**config.mk**
```make
export PLATFORM = asap7
export DESIGN_NAME = flag_ccr_unit_flat
export DESIGN_NICKNAME = d
export VERILOG_FILES = /design/src/rtl/flag_ccr_unit_if.sv /design/src/rtl/flag_ccr_unit.sv /design/src/flat_wrapper.sv
export SDC_FILE = /design/constraint.sdc
export NUM_CORES = 1
export LEC_CHECK = 0
export ABC_CLOCK_PERIOD_IN_PS = 458
export BUFFER_PORTS_ARGS = -buffer_cell BUFx4_ASAP7_75t_R
export CELL_PAD_IN_SITES_DETAIL_PLACEMENT = 1
export CELL_PAD_IN_SITES_GLOBAL_PLACEMENT = 2
export CORE_MARGIN = 3
export CORE_UTILIZATION = 25
export CORNER = WC
export CTS_CLUSTER_DIAMETER = 50
export DETAILED_ROUTE_END_ITERATION = 16
export PLACE_DENSITY = 0.7
export SYNTH_ARGS = -nofsm -noshare
export SYNTH_HDL_FRONTEND = slang
export SYNTH_SLANG_ARGS = --single-unit
```
**constraint.sdc**
```tcl
# times in ps, capacitances in fF
create_clock -name clk -period 458 [get_ports clk]
set_input_delay 22.9 -clock clk [delete_from_list [all_inputs] [get_ports clk]]
set_output_delay 22.9 -clock clk [all_outputs]
set_load 3 [all_outputs]
```
**src/rtl/flag_ccr_unit_if.sv**
```systemverilog
// rtl/flag_ccr_unit_if.sv - execute-stage side bundle of the condition-code register
interface flag_ccr_unit_if #(
  parameter int DEPTH  = 4,
  parameter int FLAG_W = 5
);
  localparam int DEPTH_W = $clog2(DEPTH + 1);

  logic              en;
  logic              flag_wr;
  logic [FLAG_W-1:0] alu_flags;
  logic [2:0]        jmp_type;
  logic              int_save;
  logic              rti;
  logic [FLAG_W-1:0] flags;
  logic              jmp_taken;
  logic [DEPTH_W-1:0] depth;
  logic              ovf_err;
  logic              unf_err;

  modport master (
    output en, flag_wr, alu_flags, jmp_type, int_save, rti,
    input  flags, jmp_taken, depth, ovf_err, unf_err
  );

  modport slave (
    input  en, flag_wr, alu_flags, jmp_type, int_save, rti,
    output flags, jmp_taken, depth, ovf_err, unf_err
  );
endinterface

```
**src/rtl/flag_ccr_unit.sv**
```systemverilog
// rtl/flag_ccr_unit.sv - condition-code register with jump resolve and interrupt shadow stack
module flag_ccr_unit #(
  parameter int DEPTH  = 4,
  parameter int FLAG_W = 5
) (
  input logic           clk,
  input logic           rst_n,
  flag_ccr_unit_if.slave bus
);
  localparam int DEPTH_W = $clog2(DEPTH + 1);
  localparam int IDX_W   = (DEPTH > 1) ? $clog2(DEPTH) : 1;
  localparam logic [DEPTH_W-1:0] ONE  = DEPTH_W'(1);
  localparam logic [DEPTH_W-1:0] FULL = DEPTH_W'(DEPTH);

  logic [FLAG_W-1:0]  r_flags;
  logic [FLAG_W-1:0]  r_stack [DEPTH];
  logic [DEPTH_W-1:0] r_depth;
  logic               r_ovf;
  logic               r_unf;

  logic               w_cond;
  logic [FLAG_W-1:0]  w_clr_mask;
  logic               w_jmp_taken;
  logic [FLAG_W-1:0]  w_rule2;
  logic               w_empty;
  logic               w_full;
  logic [IDX_W-1:0]   w_top_idx;
  logic [IDX_W-1:0]   w_push_idx;
  logic [FLAG_W-1:0]  w_next_flags;
  logic [DEPTH_W-1:0] w_next_depth;
  logic               w_next_ovf;
  logic               w_next_unf;
  logic               w_stack_we;
  logic [IDX_W-1:0]   w_stack_widx;

  assign w_empty    = (r_depth == '0);
  assign w_full     = (r_depth == FULL);
  assign w_top_idx  = IDX_W'(r_depth - ONE);
  assign w_push_idx = IDX_W'(r_depth);

  // Resolve the jump against stored flags only and pick the bit a taken conditional clears
  always_comb begin
    w_cond     = 1'b0;
    w_clr_mask = '0;
    case (bus.jmp_type)
      3'b001: begin w_cond = r_flags[0]; w_clr_mask[0] = 1'b1; end
      3'b010: begin w_cond = r_flags[1]; w_clr_mask[1] = 1'b1; end
      3'b011: begin w_cond = r_flags[2]; w_clr_mask[2] = 1'b1; end
      3'b100: w_cond = 1'b1;
      default: w_cond = 1'b0;
    endcase
    w_jmp_taken = bus.en & rst_n & w_cond;
    w_rule2     = (bus.flag_wr ? bus.alu_flags : r_flags) & ~(w_jmp_taken ? w_clr_mask : '0);
  end

  // Next CCR, stack occupancy and error state; a pop (or swap) wins over the ALU write
  always_comb begin
    w_next_flags = r_flags;
    w_next_depth = r_depth;
    w_next_ovf   = r_ovf;
    w_next_unf   = r_unf;
    w_stack_we   = 1'b0;
    w_stack_widx = w_push_idx;
    if (bus.rti && !w_empty) begin
      w_next_flags = r_stack[w_top_idx];
      if (bus.int_save) begin
        w_stack_we   = 1'b1;
        w_stack_widx = w_top_idx;
      end else begin
        w_next_depth = r_depth - ONE;
      end
    end else begin
      w_next_flags = w_rule2;
      if (bus.rti) begin
        w_next_unf = 1'b1;
      end
      if (bus.int_save) begin
        if (w_full) begin
          w_next_ovf = 1'b1;
        end else begin
          w_stack_we   = 1'b1;
          w_next_depth = r_depth + ONE;
        end
      end
    end
  end

  // Register update; stall freezes everything, stack contents are left alone by reset
  always_ff @(posedge clk) begin
    if (!rst_n) begin
      r_flags <= '0;
      r_depth <= '0;
      r_ovf   <= 1'b0;
      r_unf   <= 1'b0;
    end else if (bus.en) begin
      r_flags <= w_next_flags;
      r_depth <= w_next_depth;
      r_ovf   <= w_next_ovf;
      r_unf   <= w_next_unf;
      if (w_stack_we) begin
        r_stack[w_stack_widx] <= r_flags;
      end
    end
  end

  assign bus.flags     = r_flags;
  assign bus.jmp_taken = w_jmp_taken;
  assign bus.depth     = r_depth;
  assign bus.ovf_err   = r_ovf;
  assign bus.unf_err   = r_unf;
endmodule

```
**src/flat_wrapper.sv**
```systemverilog
// flat-port wrapper written by rule: the top's interface ports become plain ports
module flag_ccr_unit_flat 
#(
  parameter int DEPTH  = 4,
  parameter int FLAG_W = 5
)
  (clk, rst_n, bus_en, bus_flag_wr, bus_alu_flags, bus_jmp_type, bus_int_save, bus_rti, bus_flags, bus_jmp_taken, bus_depth, bus_ovf_err, bus_unf_err);
  flag_ccr_unit_if #(.DEPTH(DEPTH), .FLAG_W(FLAG_W)) bus_i ();
  input logic clk;
  input logic rst_n;
  input wire logic [$bits(bus_i.en)-1:0] bus_en;
  input wire logic [$bits(bus_i.flag_wr)-1:0] bus_flag_wr;
  input wire logic [$bits(bus_i.alu_flags)-1:0] bus_alu_flags;
  input wire logic [$bits(bus_i.jmp_type)-1:0] bus_jmp_type;
  input wire logic [$bits(bus_i.int_save)-1:0] bus_int_save;
  input wire logic [$bits(bus_i.rti)-1:0] bus_rti;
  output wire logic [$bits(bus_i.flags)-1:0] bus_flags;
  output wire logic [$bits(bus_i.jmp_taken)-1:0] bus_jmp_taken;
  output wire logic [$bits(bus_i.depth)-1:0] bus_depth;
  output wire logic [$bits(bus_i.ovf_err)-1:0] bus_ovf_err;
  output wire logic [$bits(bus_i.unf_err)-1:0] bus_unf_err;
  assign bus_i.en = bus_en;
  assign bus_i.flag_wr = bus_flag_wr;
  assign bus_i.alu_flags = bus_alu_flags;
  assign bus_i.jmp_type = bus_jmp_type;
  assign bus_i.int_save = bus_int_save;
  assign bus_i.rti = bus_rti;
  assign bus_flags = bus_i.flags;
  assign bus_jmp_taken = bus_i.jmp_taken;
  assign bus_depth = bus_i.depth;
  assign bus_ovf_err = bus_i.ovf_err;
  assign bus_unf_err = bus_i.unf_err;
  flag_ccr_unit #(.DEPTH(DEPTH), .FLAG_W(FLAG_W)) u_core (.clk(clk), .rst_n(rst_n), .bus(bus_i));
endmodule
```
==> results of run 1 <==
logic make-up (layout without fill, tap and decap cells):
kind of cell / after synthesis / count (layout) / share of synthesized area, %
AOI/OAI and AO/OA: 78 / 78 / 34.3
buffers and inverters: 49 / 73 / 11.1
xor gates and xnor gates: 3 / 3 / 1.78
and+or+nand+nor: 57 / 57 / 20.5
DFF: 30 / 30 / 32.3
state kept, by name, summed over array words and instances, names as in the netlist:
signal and cells:
u_core.bus.flags 5, u_core.r_stack 20, u_core.bus.ovf_err 1, u_core.bus.unf_err 1
u_core.bus.depth 3
per-layer routing:
layer  global-route usage (%)  wire (µm)  up-vias
M6                          0          0        0
M7                          0          0        -
M1                          -          -      782
M5                       1.06         27        0
M3                       5.39        290       70
M2                       6.20        271     1060
M4                       1.55         49       20
worst reg2reg max path: stages, from the launching register on:
cell,delay (ps)
DFFHQNx1,143
INVx2,65
OA211x2,78
OR3x1,44
AO32x1,48
placed cells by master (no fill, tap or decap), drive strengths merged:
master,Yosys,layout
XNOR2,2,2
AND3,8,8
NOR3,1,1
NAND2,23,23
OR3,4,4
BUF,19,42
XOR2,1,1
OA211,16,16
NOR2,7,7
OR2,3,3
AO32,3,3
OAI21,1,1
AO21,12,12
OR5,3,3
AOI21,7,7
AO211,5,5
NAND3,2,2
DFFHQN,30,30
AND4,1,1
OA21,30,30
AND2,5,5
INV,30,31
OA31,4,4
worst paths after layout:
check | start | slack [ps] | to
max | u_core.bus.flags[0]$_SDFFE_PN0P_ | 31 | bus_jmp_taken
min reg2reg | u_core.bus.flags[4]$_SDFFE_PN0P_ | 83 | u_core.r_stack[3][4]$_DFFE_PP_
max reg2reg | u_core.bus.depth[1]$_SDFFE_PN0P_ | 79 | u_core.bus.flags[4]$_SDFFE_PN0P_
min | bus_flag_wr | 6 | u_core.bus.flags[3]$_SDFFE_PN0P_
cell type report:
type | instances | area, µm²
fillers | 575 | 71.9
flip-flops and latches | 30 | 8.75
inverters | 30 | 1.34
clock buffers | 7 | 0.773
multi-input cells | 138 | 15.3
well taps | 74 | 2.16
clock inverters | 1 | 0.0729
repair buffers | 35 | 3.25
metrics by stage:
| step | hold WS [ps] | cell area (µm²) |
|---|---|---|
| after floorplan | 61.2 | 27.1 |
| after global placement | 88.2 | 30.5 |
| after detailed placement | 88.7 | 30.5 |
| after CTS | 3.09 | 31.5 |
| after global routing | 3.10 | 31.7 |
| final | 5.95 | 31.7 |
what timing repair did:
item,CTS,global route
setup endpoints to repair,0,1
endpoints found under the hold margin,1,0
setup buffers,0,3
hold buffers,1,0
power groups by stage:
stage	logic [mW]	registers, mW	clock network [mW]
final	0.0502	0.0842	0.0460
after global routing	0.0532	0.0849	0.0489
after CTS	0.0500	0.0845	0.0469
after detailed placement	0.0498	0.0870	0
after global placement	0.0497	0.0869	0
after floorplan	0.0427	0.0855	0
==> summary.txt, run 1 <==
Final Non-Filler Cells -> 315
Top cells by area, synth -> DFFHQNx1 32%, OA21x2 11%, NAND2x1 7.4%
Height of the die -> 16.4 µm
Synth warn -> 1
Critical Path RT -> 435 ps
FMAX -> 2340 MHz
Post-layout minimum cycle time -> 427 ps
Slowest stage delay, CP -> 99 ps
Fraction of layout instances using a drive strength above 1 -> 46.9%
CTS tree -> built
Post-synth top flop -> DFFHQNx1
Clk Tree Root Cell -> BUFx2
Cell Chain, Critical Path -> INVx1, OA211x2, OA21x2, OA211x2, BUFx4
Core area -> 104 µm²
# DRC -> 0
NetSw -> 51.0 µW
Routed Antenna Nets -> 0
Post-Syn Instances -> 217
Crit path top cell by count -> OA211x2
Initial drt markers -> 72
Commonest cells in the netlist -> 30 x DFFHQNx1, 30 x OA21x2, 28 x INVx1
Internal power -> 129 µW
Die width -> 16.4 µm
Largest area contributor in the netlist -> DFFHQNx1
DRT Wirelength -> 639 µm
CTS clk-pin slew, worst paths -> 47 ps
Ports -> 25
Hold depth -> 3
Setup CP Type -> reg2out
Initial Util -> 26.2%
Number of synthesized register bits -> 30
Power per cell area -> 5700 nW/µm²
Clock Skews -> 7.07 ps
Crit path max-delay cell type -> DFFHQNx1
Leakage Power -> 383 nW
Overall power -> 180 µW
FFs w/ async S/R, synth -> 0%
Unrepaired setup endpoints after global routing -> false
Max-slew headroom -> 55.4%
CP bufs+invs -> 2
Final Max Tran Viols -> 0
Max_cap viols -> 0
Setup TNS Final -> 0 ps
Dpl cells -> 303
Worst skew pair latency -> 77 ps
Worst min path class -> in2reg
Largest net degree at the start of global routing -> 16
WL/cell -> 2.03 µm
Worst Reg-to-Reg Cells -> 4
Fin crit share -> 93.2%
Worst VDD drop -> 1.40 mV
Setup WS pre-CTS -> 83.8 ps
Hpwl dp -> 490 µm
Part of the power in combinational logic -> 27.8%
Switching share of power -> 28.3%
Synth Cell Area -> 27.1 µm²
CTS resizes -> 0
WP depth -> 5
Full die area -> 269 µm²
Fin. Hold Viols -> 0
Worst setup margin -> 31.1 ps
First-pass GRT wire length -> 980 µm
Vias -> 1,932
Share of power burned in registers -> 46.7%
Crit. End Element -> primary output
Gpl congestion -> 0.530
Cell Rows -> 37
Synth unique cells -> 28
Slew @ Worst Pin -> 143 ps
Status -> complete, no violations
CTS buffer count -> 5
Largest delay contributor family on the critical path -> compound AO/OA/AOI/OAI gates
Final nets -> 254
DRT Pass-1 Iters -> 3
Syn avg cell area -> 0.125 µm²
Final Core Density -> 30.6%
Clk buf depth -> 2
Grt total ovfl -> 0
Startpoint Class -> flop
H-tree Lvls -> 2
Vias in the first global route -> 1,871
# clock sinks -> 30
Critical path arrival -> 404 ps
Overall Global Routing Usage -> 2.91%
CP max FO -> 5
Port Buffer Count -> 24
Syn Nets -> 231
Via/cell ratio -> 6.13
Clk pwr share -> 25.5%
Final setup viols -> 0
Register area share after synthesis -> 32.3%
Post-synth top area share -> 32.3%
Area grow syn2layout -> 17.0%
Antenna Cells -> 0
Power figures use the tool's default switching activity.
==> run 2: changes to the inputs <==
--- a/config.mk
+++ b/config.mk
@@ -9,6 +9,7 @@
 export BUFFER_PORTS_ARGS = -buffer_cell BUFx4_ASAP7_75t_R
 export CELL_PAD_IN_SITES_DETAIL_PLACEMENT = 1
 export CELL_PAD_IN_SITES_GLOBAL_PLACEMENT = 2
+export CORE_ASPECT_RATIO = 0.7
 export CORE_MARGIN = 3
 export CORE_UTILIZATION = 25
 export CORNER = WC
==> run 2 against run 1 <==
  * Global-route usage is 0.071 points higher
  * Worst hold slack better by 0.75 ps
  * Sequential power is 0.8% lower
  * Worst setup slack better by 21 ps
  * First-iteration DRC count is 49% lower
  * Fmax is 5.2% higher
  * Clock power is 6.5% higher
  * Wire length is 0.63% higher
  * Die area is 0.74% higher
  * Final area is 1.2% lower
  * Cell count is 4.4% lower
  * Clock-buffer cell count is 1 higher
==> summary.txt, run 2 (synthesized netlist as in run 1, its figures left out) <==
Placed Instance Area -> 30.3 µm² (-0.67%)
Slew @ Worst Pin -> 106 ps (-37.0 ps)
Final nets -> 252 (-0.79%)
Grt total ovfl -> 0 (unchanged)
Most frequent cells in the layout -> 30 x OA21x2, 30 x DFFHQNx1, 29 x BUFx4
Worst VDD drop -> 1.18 mV (-16%)
Hold_ws -> 6.70 ps (+0.746 ps)
DRT Wirelength -> 643 µm (+0.63%)
# DRC -> 0 (unchanged)
H-tree Lvls -> 2 (unchanged)
Initial drt markers -> 37 (-49%)
Power per cell area -> 5860 nW/µm² (+2.9%)
Crit. End Element -> primary output
DRT Pass-1 Iters -> 2 (-1)
Worst min path class -> in2reg
Unrepaired setup endpoints after global routing -> false
Initial Util -> 26.2% (about the same)
M3 WL -> 270 µm (-6.9%)
Height of the die -> 14.7 µm (-10%)
# clock sinks -> 30 (unchanged)
CTS tree -> built
Fin crit share -> 88.6% (-4.6 points)
First-pass GRT wire length -> 1010 µm (+2.7%)
Area grow syn2layout -> 15.6%
Die width -> 18.4 µm (+12%)
Reg-to-Reg Start -> u_core.bus.depth[0]$_SDFFE_PN0P_
Max-slew headroom -> 67.0% (+12 points)
Hold_buf cts -> 1 (unchanged)
Cell Rows -> 31 (-16%)
Status -> complete, no violations
CP Launch Point -> u_core.bus.flags[0]$_SDFFE_PN0P_
M2 wire length -> 300 µm (+11%)
Max_cap viols -> 0 (unchanged)
Largest net degree at the start of global routing -> 27 (+11)
Finished Cell Area -> 31.3 µm² (-1.2%)
WL/cell -> 2.14 µm (+5.3%)
Routed Antenna Nets -> 0 (unchanged)
Critical Path RT -> 435 ps (about the same)
Full die area -> 271 µm² (+0.74%)
CTS buffer count -> 5 (unchanged)
Vias in the first global route -> 1,890 (+1.0%)
Largest register FFs -> 20 (unchanged)
Worst skew pair latency -> 79 ps (+2 ps)
Clk Tree Root Cell -> BUFx4
Setup TNS Final -> 0 ps (unchanged)
Core area -> 104 µm² (about the same)
M4 wire length -> 52 µm (+6.1%)
CTS clk-pin slew, worst paths -> 32 ps (-14 ps)
Gpl congestion -> 0.521 (-1.6%)
Hpwl dp -> 508 µm (+3.8%)
CTS resizes -> 0 (unchanged)
Final Max Tran Viols -> 0 (unchanged)
Top reg by flops -> u_core.r_stack
Antenna Cells -> 0 (unchanged)
Hold path start -> bus_flag_wr
FMAX -> 2460 MHz (+5.2%)
Post-CTS Setup Bufs -> 0 (unchanged)
Final setup viols -> 0 (unchanged)
Clock Skews -> 5.37 ps (-1.70 ps)
Overall Global Routing Usage -> 2.98% (+0.071 points)
Setup CP Type -> reg2out
Leakage Power -> 385 nW (+0.30%)
Ports -> 25 (unchanged)
Via/cell ratio -> 6.46 (+5.4%)
Fraction of layout instances using a drive strength above 1 -> 46.4% (-0.44 points)
Critical path arrival -> 383 ps (-21 ps)
CP max FO -> 5 (unchanged)
Port Buffer Count -> 24 (unchanged)
Fin. Hold Viols -> 0 (unchanged)
Vias -> 1,945 (+0.67%)
Clk buf depth -> 2 (unchanged)
Startpoint Class -> flop
Post-layout minimum cycle time -> 406 ps (-21.2 ps)
-- run 2: cell count changes in the layout (fill, tap and decap cells not counted) --
cell	previous run	this run
BUFx2	16	9
BUFx4	24	29
BUFx10	2	1
INVx3	1	0
BUFx4f	0	1
BUFx6f	0	1
-- run 2: metrics by stage --
step	setup WS (ps)	utilization [%]	std cells	total power [mW]
final	52.2	30.3	301	0.184
after global routing	37.3	30.3	301	0.191
after CTS	49.0	30.3	301	0.185
after detailed placement	96.5	29.3	292	0.137
after global placement	98.0	29.3	292	0.137
after floorplan	105	-	217	0.128
-- run 2: cell type report --
| class | instances | area (µm²) |
|---|---|---|
| timing repair buffer | 33 | 3.18 |
| tap | 62 | 1.81 |
| sequential | 30 | 8.75 |
| inverter | 30 | 1.34 |
| fill | 582 | 72.2 |
| multi-input combinational | 138 | 15.3 |
| clock buffer | 8 | 0.904 |
-- run 2: where the power goes --
group	switching, mW	leakage, nW	internal, mW
registers	0.00527	87.9	0.0782
clock network	0.0217	15.3	0.0272
logic	0.0234	281	0.0273
total	0.0504	385	0.133
-- run 2: metal layers --
| metal | vias up | part of all wire [%] | track usage (%) |
|---|---|---|---|
| M7 | - | 0 | 0 |
| M2 | 1067 | 47 | 7.16 |
| M4 | 23 | 8.1 | 1.47 |
| M6 | 0 | 0 | 0 |
| M5 | 0 | 3.1 | 0.901 |
| M1 | 777 | - | - |
| M3 | 78 | 42 | 5.03 |
-- run 2: final timing paths --
check                                     endpoint  slack [ps]  cells past startpoint
hold / removal    u_core.bus.flags[3]$_SDFFE_PN0P_           7                      3
setup / recovery                     bus_jmp_taken          52                      5
setup reg to reg    u_core.r_stack[1][1]$_DFFE_PP_          93                      5
hold reg to reg     u_core.r_stack[3][4]$_DFFE_PP_          87                      1
-- run 2: critical path, cell delays in order, from the launching register on --
cell	delay (ps)
DFFHQNx1	83
INVx1	37
OA211x2	56
OA21x2	37
OA211x2	47
BUFx4	45
==> run 3: changes to the inputs <==
--- a/config.mk
+++ b/config.mk
@@ -5,6 +5,7 @@
 export SDC_FILE = /design/constraint.sdc
 export NUM_CORES = 1
 export LEC_CHECK = 0
+export ABC_AREA = 1
 export ABC_CLOCK_PERIOD_IN_PS = 458
 export BUFFER_PORTS_ARGS = -buffer_cell BUFx4_ASAP7_75t_R
 export CELL_PAD_IN_SITES_DETAIL_PLACEMENT = 1
==> run 3 against run 2 <==
  * Final area up 8.7%
  * Power down 5.2%
  * Clock skew down 1.5 ps
  * Cell count up 11%
  * Register-to-register slack worse by 61 ps
  * Via count up 7.4%
  * First-iteration DRC count down 24%
  * Global-route usage about the same
  * Critical path depth up 3
  * Worst setup slack worse by 21 ps
  * Critical endpoint is now u_core.r_stack[3][4]$_DFFE_PP_
  * Largest cell class unchanged
==> summary.txt, run 3 <==
First-pass GRT wire length -> 1060 µm (+5.8%)
Worst min path class -> in2reg
Final setup viols -> 0 (unchanged)
Largest net degree at the start of global routing -> 13 (-52%)
Post-synth top flop -> DFFHQNx1
DRT Wirelength -> 685 µm (+6.5%)
Post-CTS Setup Bufs -> 0 (unchanged)
Syn avg cell area -> 0.125 µm² (+0.15%)
Vias in the first global route -> 2,014 (+6.6%)
Fin. Hold Viols -> 0 (unchanged)
Via/cell ratio -> 6.27 (-2.9%)
Final Core Density -> 30.6% (+0.39 points)
Clk Tree Root Cell -> BUFx4
Unrepaired setup endpoints after global routing -> false
Commonest cells in the netlist -> 60 x OAI21x1, 36 x INVx1, 30 x DFFHQNx1
Synth Cell Area -> 29.1 µm² (+7.5%)
Area grow syn2layout -> 16.8%
Initial Util -> 26.2% (+0.061 points)
Largest area contributor in the netlist -> DFFHQNx1
Final Max Tran Viols -> 0 (unchanged)
Worst VDD drop -> 1.15 mV (-3.3%)
Commonest non-fill, non-tap cell in the layout -> OAI21x1
Register area share after synthesis -> 30.0% (-2.3 points)
Ports -> 25 (unchanged)
Setup TNS Final -> 0 ps (unchanged)
Most frequent cell after synthesis -> OAI21x1
Synth unique cells -> 26 (-7.1%)
Cell Rows -> 32 (+3.2%)
CP max FO -> 12 (+7)
Fin crit share -> 93.1% (+4.5 points)
Final nets -> 283 (+12%)
Startpoint Class -> flop
Fraction of layout instances using a drive strength above 1 -> 26.8% (-20 points)
Power per cell area -> 5120 nW/µm² (-13%)
Gpl congestion -> 0.530 (+1.6%)
DRT Pass-1 Iters -> 2 (unchanged)
Port Buffer Count -> 24 (unchanged)
Setup CP Type -> reg2reg
Height of the die -> 15.0 µm (+2.2%)
Number of synthesized register bits -> 30 (unchanged)
Max-slew headroom -> 62.7% (-4.3 points)
Antenna Cells -> 0 (unchanged)
Overall Global Routing Usage -> 2.98% (+0.0050 points)
Share of power burned in registers -> 44.4% (-1.1 points)
Worst skew pair latency -> 79 ps (about the same)
Top cells by area, synth -> DFFHQNx1 30%, OAI21x1 24%, AOI21x1 6.8%
FFs w/ async S/R, synth -> 0% (unchanged)
Full die area -> 284 µm² (+4.7%)
Grt total ovfl -> 0 (unchanged)
Critical Path RT -> 513 ps (+78 ps)
Leakage Power -> 410 nW (+6.7%)
Routed Antenna Nets -> 0 (unchanged)
Hold_ws -> 8.46 ps (+1.76 ps)
# clock sinks -> 30 (unchanged)
WL/cell -> 2.06 µm (-3.7%)
CTS clk-pin slew, worst paths -> 30 ps (-2 ps)
Status -> complete, no violations
Post-Syn Instances -> 233 (+7.4%)
Vias -> 2,089 (+7.4%)
Largest register FFs -> 20 (unchanged)
Switching share of power -> 34.3% (+6.9 points)
Clk pwr share -> 23.6% (-3.1 points)
Syn Nets -> 247 (+6.9%)
Crit. End Element -> flop
Internal power -> 114 µW (-14%)
Top reg by flops -> u_core.r_stack
H-tree Lvls -> 2 (unchanged)
Die width -> 18.9 µm (+2.5%)
Slew @ Worst Pin -> 119 ps (+13.8 ps)
Part of the power in combinational logic -> 32.1% (+4.3 points)
Synth warn -> 1 (unchanged)
Post-synth top area share -> 30.0% (-2.3 points)
Core area -> 111 µm² (+7.3%)
CTS tree -> built
Clk buf depth -> 2 (unchanged)
Critical path arrival -> 482 ps (+99 ps)
Initial drt markers -> 28 (-24%)
Hpwl dp -> 560 µm (+10%)
Max_cap viols -> 0 (unchanged)
FMAX -> 2350 MHz (-4.8%)
CTS buffer count -> 5 (unchanged)
Most frequent cells in the layout -> 60 x OAI21x1, 36 x INVx1, 30 x DFFHQNx1
Post-layout minimum cycle time -> 426 ps (+20.6 ps)
Clock Skews -> 3.83 ps (-1.54 ps)
NetSw -> 59.8 µW (+19%)
# DRC -> 0 (unchanged)
run 3: path summary, 6_finish.rpt:
| check | from | end | slack [ps] | cells past startpoint |
|---|---|---|---|---|
| setup / recovery | u_core.bus.depth[1]$_SDFFE_PN0P_ | u_core.r_stack[3][4]$_DFFE_PP_ | 32 | 8 |
| hold / removal | bus_en | u_core.bus.flags[4]$_SDFFE_PN0P_ | 8 | 4 |
| setup reg to reg | u_core.bus.depth[1]$_SDFFE_PN0P_ | u_core.r_stack[3][4]$_DFFE_PP_ | 32 | 8 |
| hold reg to reg | u_core.r_stack[0][2]$_DFFE_PP_ | u_core.r_stack[0][2]$_DFFE_PP_ | 91 | 3 |
run 3: metrics by stage:
step | area [µm²] | total power [mW] | worst slack [ps] | cells
after floorplan | 29.1 | 0.126 | 49.2 | 233
after CTS | 34.0 | 0.176 | 32.3 | 333
final | 34.0 | 0.174 | 31.7 | 333
after global placement | 33.1 | 0.135 | 39.9 | 323
after detailed placement | 33.1 | 0.136 | 29.6 | 323
after global routing | 34.0 | 0.181 | 15.6 | 333
run 3: layer usage:
metal  up-vias  global-route usage [%]  wire length (µm)
M7           -                       0                 0
M6           0                       0                 0
M5           2                    1.14                36
M4          26                    1.40                41
M3          69                    4.75               268
M2        1158                    7.33               339
M1         834                       -                 -
run 3: logic make-up after synthesis:
| kind of cell | count (synthesis) | synth area share, % |
|---|---|---|
| buffers and inverters | 52 | 11.3 |
| AO/OA/AOI/OAI | 98 | 39.0 |
| AND/OR/NAND/NOR | 48 | 16.9 |
| flip-flops | 30 | 30.0 |
| XOR/XNOR | 5 | 2.75 |
run 3: area by class of cell:
cell class / instances / area [µm²]
Multi-Input combinational cell: 151 / 17.1
Inverter: 39 / 1.75
Fill cell: 623 / 77.0
Tap cell: 64 / 1.87
Clock buffer: 6 / 0.627
Clock inverter: 1 / 0.0729
Sequential cell: 30 / 8.75
Timing Repair Buffer: 42 / 3.88
run 3: critical path, cell delays in order, from the launching register on:
cell and delay, ps:
DFFHQNx1 121, NAND2x2 25, OAI21x1 33, BUFx2 73, NOR3x1 36, OAI21x1 21
BUFx3 49, OAI21x1 25, OAI21x1 14
run 3: what timing repair did:
action / in CTS / in global routing
gates resized for setup: 0 / 0
endpoints found under the hold margin: 4 / 0
hold buffers: 3 / 0
setup endpoints to repair: 0 / 0
run 3: power by group through the flow:
stage	logic, mW	registers, mW	clock network [mW]
after global placement	0.0558	0.0796	0
after CTS	0.0565	0.0773	0.0423
after global routing	0.0593	0.0777	0.0443
after detailed placement	0.0560	0.0797	0
final	0.0558	0.0772	0.0410
after floorplan	0.0477	0.0781	0
